File: src/rtl/bird_kinematics.sv
// Velocity-based bird motion engine: gravity, flap impulse with cooldown,
// terminal velocity and ceiling/floor clamping, advanced once per frame tick.
module bird_kinematics #(
    parameter int W            = 11,
    parameter int VW           = 6,
    parameter int BIRD_X       = 150,
    parameter int START_Y      = 200,
    parameter int GRAVITY      = 1,
    parameter int FLAP_IMPULSE = 6,
    parameter int VMAX_DOWN    = 8,
    parameter int Y_MIN        = 0,
    parameter int Y_MAX        = 460,
    parameter int COOLDOWN     = 3
) (
    input  logic                 clk,
    input  logic                 reset,
    input  logic                 restart,
    input  logic                 tick,
    input  logic                 enable,
    input  logic                 flap,
    input  logic                 collision,
    output logic [W-1:0]         bird_x,
    output logic [W-1:0]         bird_y,
    output logic signed [VW-1:0] velocity,
    output logic [1:0]           state,
    output logic                 dead
);

    localparam int CW = (COOLDOWN > 0) ? $clog2(COOLDOWN + 1) : 1;

    localparam logic signed [VW:0]  V_FLAP = (VW+1)'(-FLAP_IMPULSE);
    localparam logic signed [VW:0]  V_MAX  = (VW+1)'(VMAX_DOWN);
    localparam logic signed [VW:0]  V_GRAV = (VW+1)'(GRAVITY);
    localparam logic signed [W+1:0] Y_LO   = (W+2)'(Y_MIN);
    localparam logic signed [W+1:0] Y_HI   = (W+2)'(Y_MAX);

    typedef enum logic [1:0] {
        IDLE = 2'd0,
        FLY  = 2'd1,
        DEAD = 2'd2
    } state_t;

    state_t                st_q, st_d;
    logic [W-1:0]          y_q, y_d;
    logic signed [VW-1:0]  v_q, v_d;
    logic [CW-1:0]         cd_q, cd_d;
    logic                  dead_q, dead_d;
    logic                  pend_q, pend_d;
    logic                  flap_q;
    logic                  flap_ok;
    logic signed [VW:0]    v_grav;
    logic signed [VW:0]    v_sel;
    logic signed [W+1:0]   y_ext;

    assign flap_ok = pend_q && (cd_q == '0);
    assign v_grav  = $signed({v_q[VW-1], v_q}) + V_GRAV;
    assign v_sel   = flap_ok ? V_FLAP
                   : ((v_grav > V_MAX) ? V_MAX : v_grav);
    // Candidate position in a wider signed space so it cannot wrap
    assign y_ext   = $signed({2'b00, y_q})
                   + $signed({{(W+1-VW){v_sel[VW]}}, v_sel});

    always_comb begin
        st_d   = st_q;
        y_d    = y_q;
        v_d    = v_q;
        cd_d   = cd_q;
        dead_d = dead_q;
        pend_d = pend_q | (flap & ~flap_q);
        if (tick) pend_d = 1'b0;
        unique case (st_q)
            IDLE: begin
                pend_d = 1'b0;
                y_d    = W'(START_Y);
                v_d    = '0;
                if (tick && enable) st_d = FLY;
            end
            FLY: begin
                if (tick) begin
                    if (collision) begin
                        st_d   = DEAD;
                        dead_d = 1'b1;
                    end else begin
                        if (flap_ok)
                            cd_d = CW'(COOLDOWN);
                        else if (cd_q != '0)
                            cd_d = cd_q - CW'(1);
                        if (y_ext < Y_LO) begin
                            y_d = W'(Y_MIN);
                            v_d = '0;
                        end else if (y_ext >= Y_HI) begin
                            y_d    = W'(Y_MAX);
                            v_d    = '0;
                            st_d   = DEAD;
                            dead_d = 1'b1;
                        end else begin
                            y_d = y_ext[W-1:0];
                            v_d = v_sel[VW-1:0];
                        end
                    end
                end
            end
            DEAD: begin
                pend_d = 1'b0;
            end
            default: begin
                st_d = IDLE;
            end
        endcase
    end

    always_ff @(posedge clk) begin
        if (reset || restart) begin
            st_q   <= IDLE;
            y_q    <= W'(START_Y);
            v_q    <= '0;
            cd_q   <= '0;
            dead_q <= 1'b0;
            pend_q <= 1'b0;
            flap_q <= 1'b0;
        end else begin
            st_q   <= st_d;
            y_q    <= y_d;
            v_q    <= v_d;
            cd_q   <= cd_d;
            dead_q <= dead_d;
            pend_q <= pend_d;
            flap_q <= flap;
        end
    end

    assign bird_x   = W'(BIRD_X);
    assign bird_y   = y_q;
    assign velocity = v_q;
    assign state    = st_q;
    assign dead     = dead_q;

endmodule

File: config.mk
export PLATFORM = ihp-sg13g2
export DESIGN_NAME = bird_kinematics
export DESIGN_NICKNAME = d
export VERILOG_FILES = /design/src/rtl/bird_kinematics.sv
export SDC_FILE = /design/constraint.sdc
export NUM_CORES = 1
export LEC_CHECK = 0
export BUFFER_PORTS_ARGS = -buffer_cell sg13g2_buf_2
export CORE_MARGIN = 20
export CORE_UTILIZATION = 55
export CTS_CLUSTER_SIZE = 7
export DETAILED_ROUTE_END_ITERATION = 8
export HOLD_SLACK_MARGIN = 0.12
export PLACE_DENSITY = 0.78
export SLEW_MARGIN = 10
export SYNTH_ARGS = -nofsm -noshare
export SYNTH_HDL_FRONTEND = slang
export SYNTH_SLANG_ARGS = --single-unit
File: constraint.sdc
create_clock -name clk -period 3.48 [get_ports clk]
set_input_delay 0.522 -clock clk [delete_from_list [all_inputs] [get_ports clk]]
set_output_delay 0.522 -clock clk [all_outputs]
set_load 0.005 [all_outputs]
==> metrics.md, run 1 <==
| Metric | Value |
|---|---|
| Status | `completed` |
| Clk network pwr share | `25.1%` |
| Combinational power share | `4.5%` |
| DRC viols | `0` |
| Placed insts | `around 320` |
| Worst Hold Path Cells | `2` |
| CTS Hold Bufs | `0` |
| FF-to-FF setup slack | `approximately 1 ns` |
| Overall power | `about 0.48 mW` |
| FILL cells | `roughly 350` |
| Power Dens Cells | `roughly 120 nW/um2` |
| Fin. max-slew vios | `0` |
| Most frequent cells in the layout | `a21oi_1 (29), tiehi (26), nand2_1 (25)` |
| Wire length per cell | `about 22 um` |
| Die width | `121 um` |
| Hold slack | `~0.29 ns` |
| Fmax | `~400 MHz` |
| FF-to-FF path depth | `10` |
| Clock slew at reported path FFs | `0.06 ns` |
| Mapped Cells | `approximately 280` |
| Vias in the first global route | `approximately 2,000` |
| Final Hold Violating Endpoints | `0` |
| Core ar. | `about 6100 um2` |
| Min-Delay Path Class | `reg -> reg` |
| Antenna diodes | `0` |
| RSZ-0062 raised after global routing | `no` |
| Antenna Nets Post-Route | `0` |
| Final min period | `2.50 ns` |
| Vias per inst | `around 6` |
| Skew-Pair Late Insertion Delay | `about 0.20 ns` |
| Gr ovfl total | `0` |
| Design area | `around 4000 um2` |
| Global-route Metal4 utilization | `0%` |
| Pre-CTS WS | `just over 1 ns` |
| Seq cells post-synth | `22` |
| Placed inst area | `roughly 3800 um2` |
| IO buf count | `24` |
| Site Rows | `20` |
| Post-CTS setup buffers | `0` |
| Share of layout cells above drive strength 1 | `a little under an eighth` |
| Grt Metal2 use | `between 15 and 20%` |
| Setup tns final | `0 ns` |
| Static Leak | `~150 nW` |
| Max cap viols | `0` |
| Metal3 Use GR | `roughly an eighth` |
| Largest net degree at the start of global routing | `9` |
| Synth warn | `1` |
| DR iter-0 viols | `between 100 and 150` |
| Die area | `~15,000 um2` |
| Avg Cell Area, Syn | `between 10 and 15 um2` |
| CP max FO | `8` |
| Area of the multi-input gates | `approximately 2100 um2` |
| Setup ws final | `between 0.9 and 1 ns` |
| Setup crit start kind | `flop` |
| Worst-margin pin slew | `~0.48 ns` |
| Final Cycle Share | `between 70 and 80%` |
| CTS sink cnt | `22` |
| Critical path required time | `approximately 3.6 ns` |
| Reg area | `between 1000 and 1500 um2` |
| HP Start | `dead` |
| Finished Layout Cells | `between 300 and 400` |
| Final WL | `7290 um` |
| Synth Flop Type | `dfrbpq_1` |
| Num CTS Buffers | `5` |
| First-pass GRT wire length | `about 12,000 um` |
| # setup viols final | `0` |
| Fin util | `between 60 and 70%` |
| Seq/Total Area, Yosys | `between 20% and 30%` |
| Slew HR | `between 80% and 90%` |
| Sequential share of power | `70.4%` |
| Initial antenna violation count | `0` |
| Busiest grt layer | `Metal2` |
| Clk_skew | `roughly 0.01 ns` |
| Worst r2r src | `velocity[4]` |
| Worst Hold Path EP | `dead` |
| Gp weighted congestion | `between 0.5 and 0.6` |
| Boundary pin count | `38` |
| Total number of vias | `around 2,000` |
| Switching part of the total | `between 10% and 20%` |
| Arrival time at the worst endpoint | `roughly 2.6 ns` |
| Crit path capture type | `flop` |
| TAP cells | `0` |
| CTS tree | `done` |
| Psw | `0.0810 mW` |
| CP Class | `reg -> reg` |
| Max-fanout violation count | `0` |
| Layout Nets | `approximately 340` |
| Clk buf depth | `2` |
| # resized after CTS | `0` |
| Final HPWL DP | `between 5000 and 6000 um` |
| Root Driver | `buf_4` |
| Initial Util | `between 50% and 60%` |
| Worst R2R End | `velocity[1]` |
| Tot GR Track Use | `approximately 7.0%` |
| Most common cell after layout, fill and taps aside | `a21oi_1` |
| Area grow syn2layout | `7.99%` |
| Library cells used by synthesis | `38` |
| Die height | `about 120 um` |
| Max VDD drop | `~1.5 mV` |
| H-tree levels | `2` |
| 1st-pass router iterations | `4` |
| Int Pwr | `0.399 mW` |
| Synthesized area | `between 3000 and 4000 um2` |
==> power groups by stage <==
stage / logic, mW / registers [mW] / clock network [mW]
after detailed placement: 0.0207 / 0.343 / 0
after global routing: 0.0244 / 0.338 / 0.133
after global placement: 0.0206 / 0.343 / 0
final: 0.0217 / 0.338 / 0.120
after CTS: 0.0208 / 0.338 / 0.122
after floorplan: 0.0183 / 0.343 / 0
==> sequential cells by signal, summed over array words and instances (netlist names) <==
name and flops:
pend_q 1, cd_q 2, flap_q 1, bird_y 9
state 2, velocity 6, dead 1
==> synth_stat cells (5+ instances only) <==
| master | n | area share [%] |
|---|---|---|
| a21oi_1 | 29 | 7.2 |
| nand2_1 | 25 | 5.0 |
| nor2_1 | 24 | 4.8 |
| o21ai_1 | 24 | 6.0 |
| dfrbpq_1 | 22 | 30 |
| nand3_1 | 16 | 4.0 |
| inv_1 | 15 | 2.2 |
| buf_1 | 14 | 2.8 |
| a22oi_1 | 11 | 3.3 |
| a221oi_1 | 10 | 4.0 |
| and2_1 | 10 | 2.5 |
| a21o_1 | 9 | 3.1 |
| nand2b_1 | 9 | 2.2 |
| buf_4 | 6 | 2.4 |
| or2_1 | 6 | 1.5 |
| and4_1 | 5 | 2.0 |
| buf_8 | 5 | 3.2 |
| nand4_1 | 5 | 1.5 |
| nor3_1 | 5 | 1.2 |
| xnor2_1 | 5 | 2.0 |
==> metal layers <==
metal / vias to the layer above / wire, um
Metal4: 0 / 235
Metal3: 54 / 3410
Metal1: 1060 / -
Metal2: 919 / 3650
Metal5: - / 0
==> area by class of cell <==
cell class / count / share of cell area [%]
multi-input cells: 215 / 54.3
flip-flops and latches: 22 / 27.5
inverters: 15 / 2.08
clock inverters: 2 / 0.278
clock buffers: 5 / 1.85
tie cells: 35 / 6.48
repair buffers: 35 / 7.59
==> critical path: stages, from the launching register on <==
cell,delay (ns)
dfrbpq_1,0.22
or2_1,0.14
a22oi_1,0.25
nand3_1,0.35
a21oi_2,0.13
a221oi_1,0.14
or4_2,0.30
a221oi_1,0.42
nor3_2,0.20
o21ai_1,0.15
nand3_1,0.09
==> logic make-up after synthesis <==
| kind of cell | Yosys count | share of synthesized area [%] |
|---|---|---|
| simple gates | 123 | 31.3 |
| buf+inv | 42 | 11.3 |
| xor+xnor | 8 | 3.20 |
| flops | 22 | 29.7 |
| compound gates | 84 | 24.1 |
| other cells | 2 | 0.400 |
==> how the worst max path moves through the flow <==
stage / startpoint / end / cells after the start
after floorplan: velocity[3] / bird_y[0] / 13
after global placement: velocity[3] / bird_y[1] / 10
after detailed placement: velocity[4] / velocity[5] / 10
after CTS: velocity[4] / velocity[1] / 10
after global routing: velocity[4] / velocity[1] / 10
final: velocity[4] / velocity[1] / 10
No activity file was read; power rests on OpenSTA's default activity.
==> run 2, diff against run 1 <==
--- a/config.mk
+++ b/config.mk
@@ -7,7 +7,7 @@
 export LEC_CHECK = 0
 export BUFFER_PORTS_ARGS = -buffer_cell sg13g2_buf_2
 export CORE_MARGIN = 20
-export CORE_UTILIZATION = 55
+export CORE_UTILIZATION = 52
 export CTS_CLUSTER_SIZE = 7
 export DETAILED_ROUTE_END_ITERATION = 8
 export HOLD_SLACK_MARGIN = 0.12
==> constraint.sdc (replaced) <==
create_clock -name clk -period 2.1 [get_ports clk]
set_input_delay 0.315 -clock clk [delete_from_list [all_inputs] [get_ports clk]]
set_output_delay 0.315 -clock clk [all_outputs]
set_load 0.005 [all_outputs]
==> metrics.md, run 2 (synthesized netlist as in run 1, its figures left out) <==
| Metric | Value |
|---|---|
| Critical path required time | `2.17 ns (-1.39 ns)` |
| Final Cycle Share | `97.8% (+26 points)` |
| Arrival time at the worst endpoint | `2.12 ns (-0.45 ns)` |
| DRC viols | `0 (unchanged)` |
| CP Buf/Inv Count | `1 (+1)` |
| Worst R2R End | `bird_y[1]` |
| Wire length per cell | `22.5 um (+1.5%)` |
| Core ar. | `6590 um2 (+8.1%)` |
| First-pass GRT wire length | `12,300 um (+6.5%)` |
| FF-to-FF path depth | `11 (+1)` |
| Die height | `124 um (+1.9%)` |
| Slew HR | `90.3% (+9.7 points)` |
| Status | `completed` |
| Antenna Nets Post-Route | `0 (unchanged)` |
| CTS sink cnt | `22 (unchanged)` |
| Max cap viols | `0 (unchanged)` |
| CP Class | `reg -> reg` |
| Skew-Pair Late Insertion Delay | `0.19 ns (about the same)` |
| Die width | `124 um (+1.9%)` |
| Clk buf depth | `2 (unchanged)` |
| Initial Util | `55.1% (-4.5 points)` |
| Clock slew at reported path FFs | `0.04 ns (-0.02 ns)` |
| Fin. max-slew vios | `0 (unchanged)` |
| Most common cell after layout, fill and taps aside | `buf_1` |
| # setup viols final | `0 (unchanged)` |
| H-tree levels | `2 (unchanged)` |
| Antenna diodes | `0 (unchanged)` |
| Die area | `15,300 um2 (+3.9%)` |
| Area grow syn2layout | `16.3%` |
| DR iter-0 viols | `175 (+20%)` |
| Clk_skew | `0.00500 ns (-0.00499 ns)` |
| Gp weighted congestion | `0.509 (-0.31%)` |
| Share of layout cells above drive strength 1 | `14.3% (+2.8 points)` |
| 1st-pass router iterations | `4 (unchanged)` |
| Power Dens Cells | `188 nW/um2 (+54%)` |
| Worst r2r src | `pend_q` |
| Final Hold Violating Endpoints | `0 (unchanged)` |
| Hold slack | `0.280 ns (-0.0117 ns)` |
| Most frequent cells in the layout | `buf_1 (36), buf_2 (30), a21oi_1 (28)` |
| Gr ovfl total | `0 (unchanged)` |
| Max incr delay on CP | `0.27 ns (-0.15 ns)` |
| Setup tns final | `0 ns (unchanged)` |
| Family with the most delay on the worst path | `compound AO/OA/AOI/OAI gates` |
| Min-Delay Path Class | `in -> reg` |
| HP Start | `flap` |
| Vias per inst | `6.07 (-1.8%)` |
| Critical path, cell by cell | `nor2b_2, a21oi_2, o21ai_1, nand3b_1, a221oi_1, nor3_2, a22oi_1, nand4_1, buf_1, a22oi_1, a21o_1` |
| Root Driver | `buf_4` |
| Vias in the first global route | `2,071 (+3.6%)` |
| IO buf count | `24 (unchanged)` |
| FILL cells | `368 (+6.7%)` |
| Layout Nets | `370 (+10%)` |
| Most frequent CP cell | `a22oi_1` |
| Largest net degree at the start of global routing | `9 (unchanged)` |
| Fmax | `487 MHz (+22%)` |
| TAP cells | `0 (unchanged)` |
| Worst Hold Path Cells | `2 (unchanged)` |
| Static Leak | `165 nW (+12%)` |
| CP max FO | `5 (-3)` |
| Final HPWL DP | `6060 um (+4.9%)` |
| Final min period | `2.05 ns (-0.443 ns)` |
| CTS tree | `done` |
| Final WL | `8170 um (+12%)` |
| Crit path capture type | `flop` |
| Boundary pin count | `38 (unchanged)` |
| Tot GR Track Use | `6.95% (-0.058 points)` |
| Max-fanout violation count | `0 (unchanged)` |
| Setup crit start kind | `flop` |
| Worst Hold Path EP | `flap_q` |
| Num CTS Buffers | `5 (unchanged)` |
| FF-to-FF setup slack | `0.05 ns (-0.94 ns)` |
| Site Rows | `21 (+5.0%)` |
| Max FFs per register | `9 (unchanged)` |
| Initial antenna violation count | `0 (unchanged)` |
| Critical path's slowest cell | `a221oi_1` |
| Worst-margin pin slew | `0.242 ns (-0.242 ns)` |
| Total number of vias | `2,202 (+8.3%)` |
| Max VDD drop | `2.48 mV (+66%)` |
==> run 2: cell types whose count changed in the layout (fill, tap and decap cells not counted), moves of 2 or more <==
cell	previous run	this run
dfrbpq_1	22	20
dfrbpq_2	0	2
buf_2	24	30
buf_4	5	7
buf_1	11	36
==> run 2: worst register-to-register path, delay by kind of cell, from the launching register on <==
| kind | cells | stage delay [ns] |
|---|---|---|
| buf+inv | 1 | 0.13 |
| simple gates | 4 | 0.67 |
| flops | 1 | 0.20 |
| compound gates | 6 | 0.94 |
==> run 2: report_power, final <==
group	internal [mW]	switching [mW]
Sequential	0.559	0.00140
Combinational	0.0131	0.0271
Clock	0.0909	0.103
Total	0.663	0.131
==> run 2: what timing repair did <==
item	4_1_cts	5_1_grt
pin swaps	1	15
setup buffers	1	22
resized for setup	1	7
hold buffers	0	0
endpoints found under the setup margin	2	17
==> run 2: routing by layer <==
| layer | vias up | global-route usage (%) | wire, um |
|---|---|---|---|
| Metal5 | - | 0 | 0 |
| Metal4 | 0 | 0.184 | 530 |
| Metal3 | 106 | 11.2 | 3620 |
| Metal2 | 969 | 17.1 | 4020 |
| Metal1 | 1127 | - | - |
==> run 2: worst max-delay path by stage <==
stage | cells past startpoint | slack, ns | startpoint | endpoint
4_1_cts | 13 | 0.02 | pend_q | velocity[1]
5_1_grt | 11 | -0.08 | bird_y[1] | bird_y[4]
3_5_place_dp | 12 | 0.008 | velocity[3] | bird_y[0]
3_3_place_gp | 12 | 0.06 | velocity[3] | velocity[2]
2_1_floorplan | 13 | 0.19 | velocity[3] | bird_y[0]
6_report | 11 | 0.05 | pend_q | bird_y[1]
==> run 2: metrics by stage <==
step	setup slack [ns]	utilization [%]	cells	cell area [um2]	total power [mW]
finish	0.0462	64.1	363	4220	0.795
global route	-0.0762	64.1	363	4220	0.818
CTS	0.0204	61.1	341	4030	0.796
detailed placement	0.00820	59.5	333	3920	0.604
global placement	0.0592	59.5	333	3920	0.603
floorplan	0.194	-	314	3870	0.598
==> run 2: final cells by class <==
type                            instances  area, um2  area share, %
Clock inverter                          2       10.9          0.258
Timing Repair Buffer                   69        586           13.9
Inverter                               15       81.6           1.93
Sequential cell                        22       1080           25.6
Tie cell                               35        254           6.01
Clock buffer                            5       72.6           1.72
Multi-Input combinational cell        215       2140           50.6
==> run 3, diff against run 2 <==
--- a/config.mk
+++ b/config.mk
@@ -5,9 +5,10 @@
 export SDC_FILE = /design/constraint.sdc
 export NUM_CORES = 1
 export LEC_CHECK = 0
+export ABC_AREA = 1
 export BUFFER_PORTS_ARGS = -buffer_cell sg13g2_buf_2
 export CORE_MARGIN = 20
-export CORE_UTILIZATION = 52
+export CORE_UTILIZATION = 50
 export CTS_CLUSTER_SIZE = 7
 export DETAILED_ROUTE_END_ITERATION = 8
 export HOLD_SLACK_MARGIN = 0.12
==> metrics.md, run 3 <==
| Metric | Value |
|---|---|
| Status | `completed` |
| Critical path required time | `2.17 ns (about the same)` |
| Most instantiated cells after synthesis | `nand2_1 (42), inv_1 (30), a21oi_1 (22), dfrbpq_1 (22), nor2_1 (22)` |
| Static Leak | `130 nW (-21%)` |
| IO buf count | `24 (unchanged)` |
| Final Cycle Share | `99.4% (+1.6 points)` |
| Gp weighted congestion | `0.488 (-4.2%)` |
| CP max FO | `8 (+3)` |
| Metal4 wire len | `75 um (-86%)` |
| Routed wire length on Metal3 | `2170 um (-40%)` |
| Core ar. | `5340 um2 (-19%)` |
| Layout Nets | `302 (-18%)` |
| # setup viols final | `0 (unchanged)` |
| Synth Flop Type | `dfrbpq_1` |
| Site Rows | `19 (-9.5%)` |
| Placed insts | `275 (-17%)` |
| Root Driver | `buf_4` |
| Setup ws final | `0.0129 ns (-0.0333 ns)` |
| Final min period | `2.09 ns (+0.0333 ns)` |
| Metal2 Wirelength | `3010 um (-25%)` |
| Area grow syn2layout | `22.8%` |
| Reg area | `1080 um2 (unchanged)` |
| CTS tree | `done` |
| Die height | `115 um (-7.0%)` |
| Final HPWL DP | `4120 um (-32%)` |
| Cell with the most instances after synthesis | `nand2_1` |
| Finished Layout Cells | `295 (-19%)` |
| Mux cell area share after synthesis | `0% (unchanged)` |
| Arrival time at the worst endpoint | `2.16 ns (+0.04 ns)` |
| Seq cells post-synth | `22 (unchanged)` |
| Most common cell after layout, fill and taps aside | `nand2_1` |
| Clock slew at reported path FFs | `0.05 ns (about the same)` |
| First-pass GRT wire length | `7960 um (-36%)` |
| XOR/XNOR Fraction of Synth Area | `6.20% (+3.0 points)` |
| Die width | `115 um (-7.0%)` |
| Vias in the first global route | `1,391 (-33%)` |
| Mapped Cells | `229 (-19%)` |
| Area share of the largest cell type after synthesis | `38.4% (+8.7 points)` |
| Antenna diodes | `0 (unchanged)` |
| Max cap viols | `0 (unchanged)` |
| FILL cells | `306 (-17%)` |
| Crit path capture type | `flop` |
| Synth warn | `1 (unchanged)` |
| Skew-Pair Late Insertion Delay | `0.20 ns (about the same)` |
| Gr ovfl total | `0 (unchanged)` |
| Area of the multi-input gates | `1460 um2 (-31%)` |
| Max VDD drop | `7.10 mV (+190%)` |
| FF-to-FF setup slack | `0.01 ns (-0.03 ns)` |
| Most frequent cells in the layout | `nand2_1 (39), inv_1 (32), tiehi (26)` |
| CP Class | `reg -> reg` |
| Setup crit start kind | `flop` |
| H-tree levels | `2 (unchanged)` |
| DRC viols | `0 (unchanged)` |
| Max-fanout violation count | `0 (unchanged)` |
| Power Dens Cells | `228 nW/um2 (+21%)` |
| Worst-margin pin slew | `0.391 ns (+0.148 ns)` |
| Largest net degree at the start of global routing | `9 (unchanged)` |
| Fin. max-slew vios | `0 (unchanged)` |
| Min-Delay Path Class | `in -> reg` |
| Die area | `13,200 um2 (-13%)` |
| RSZ-0062 raised after global routing | `yes` |
| TAP cells | `0 (unchanged)` |
| Synthesized area | `2810 um2 (-23%)` |
| DR iter-0 viols | `68 (-61%)` |
| Max FFs per register | `9 (unchanged)` |
| Final WL | `5260 um (-36%)` |
| Clk_skew | `0.00490 ns (-0.000100 ns)` |
| Yosys top cell by area | `dfrbpq_1` |
| Placed inst area | `3180 um2 (-19%)` |
| Synth area leaders | `dfrbpq_1 (38%), nand2_1 (11%), a21oi_1 (7.1%)` |
| Share of layout cells above drive strength 1 | `19.3% (+5.0 points)` |
| Pre-CTS WS | `-0.0265 ns (-0.0347 ns)` |
| Initial antenna violation count | `0 (unchanged)` |
| Largest family of logic cells by synthesized area | `simple AND/OR/NAND/NOR gates` |
| Simple-Gate Fraction of Synth Area | `33.5% (+2.1 points)` |
| Final Hold Violating Endpoints | `0 (unchanged)` |
| Seq/Total Area, Yosys | `38.4% (+8.7 points)` |
| Clk buf depth | `2 (unchanged)` |
| Num CTS Buffers | `5 (unchanged)` |
| 1st-pass router iterations | `4 (unchanged)` |
| Avg Cell Area, Syn | `12.3 um2 (-5.1%)` |
| Fin util | `64.6% (+0.47 points)` |
| Tot GR Track Use | `5.60% (-1.3 points)` |
| Initial Util | `52.6% (-2.5 points)` |
| Library cells used by synthesis | `24 (-37%)` |
| Design area | `3450 um2 (-18%)` |
| Total number of vias | `1,428 (-35%)` |
| Wire length per cell | `17.8 um (-21%)` |
| CTS sink cnt | `22 (unchanged)` |
| Boundary pin count | `38 (unchanged)` |
| Vias per inst | `4.84 (-20%)` |
| Antenna Nets Post-Route | `0 (unchanged)` |
| Fmax | `479 MHz (-1.6%)` |
| Compound-Gate Fraction of Synth Area | `10.9% (-13 points)` |
| Slew HR | `84.4% (-5.9 points)` |
## run 3: layout make-up
cell class	count	area share, %
clock buffer	5	2.10
clock inverter	2	0.316
inverter	30	4.73
multi-input combinational	157	42.5
sequential	22	31.4
tie	35	7.36
timing repair buffer	44	11.7
## run 3: worst paths after layout
| check | start | end | cells after the start |
|---|---|---|---|
| worst max-delay path | velocity[4] | velocity[2] | 21 |
| worst min-delay path | tick | pend_q | 2 |
| worst max register to register | velocity[4] | velocity[2] | 21 |
| worst min register to register | dead | dead | 2 |
## run 3: logic make-up (layout without fill, tap and decap cells)
group           Yosys count  count (layout)
simple gates            112             112
buf+inv                  48              81
compound gates           33              33
flops                    22              22
xor+xnor                 12              12
other cells               2              35
## run 3: worst max-delay path, stage by stage, from the launching register on
cell and delay [ns]:
dfrbpq_2 0.20, o21ai_1 0.18, nand4_1 0.19, o21ai_1 0.19
nand2_1 0.10, nand2_2 0.06, nand2_2 0.05, nand2_2 0.05
nand2_2 0.05, nand2_2 0.04, nand2_2 0.07, nand2_2 0.05
nand3_1 0.12, nand3_1 0.08, nand2_2 0.07, nand2_2 0.05
nand2_2 0.08, nor2_2 0.07, buf_8 0.09, buf_1 0.07
nand2_2 0.04, a21oi_2 0.06
## run 3: repair_timing
| item | in CTS | in global routing |
|---|---|---|
| hold buffers | 0 | 0 |
| pin swaps | 2 | 9 |
| gates resized for setup | 0 | 12 |
| setup buffers | 2 | 11 |
| setup endpoints to repair | 10 | 18 |
## run 3: layer usage
layer	vias up	global-route usage, %	share of wire [%]
Metal1	820	-	-
Metal2	596	14.7	57
Metal3	12	8.48	41
Metal4	0	0	1.4
Metal5	-	0	0
## run 3: stage by stage
step / hold slack (ns) / setup TNS, ns / power [mW]
after detailed placement: 0.302 / -0.0265 / 0.608
final: 0.267 / 0 / 0.788
after global routing: 0.258 / -1.73 / 0.816
after CTS: 0.262 / 0 / 0.788
after floorplan: 0.282 / 0 / 0.600
after global placement: 0.289 / 0 / 0.607
## run 3: power breakdown
part | total (mW) | switching (mW) | internal, mW
Combinational | 0.0417 | 0.0275 | 0.0141
Sequential | 0.563 | 0.00166 | 0.561
Clock | 0.183 | 0.0923 | 0.0905
Total | 0.788 | 0.121 | 0.666
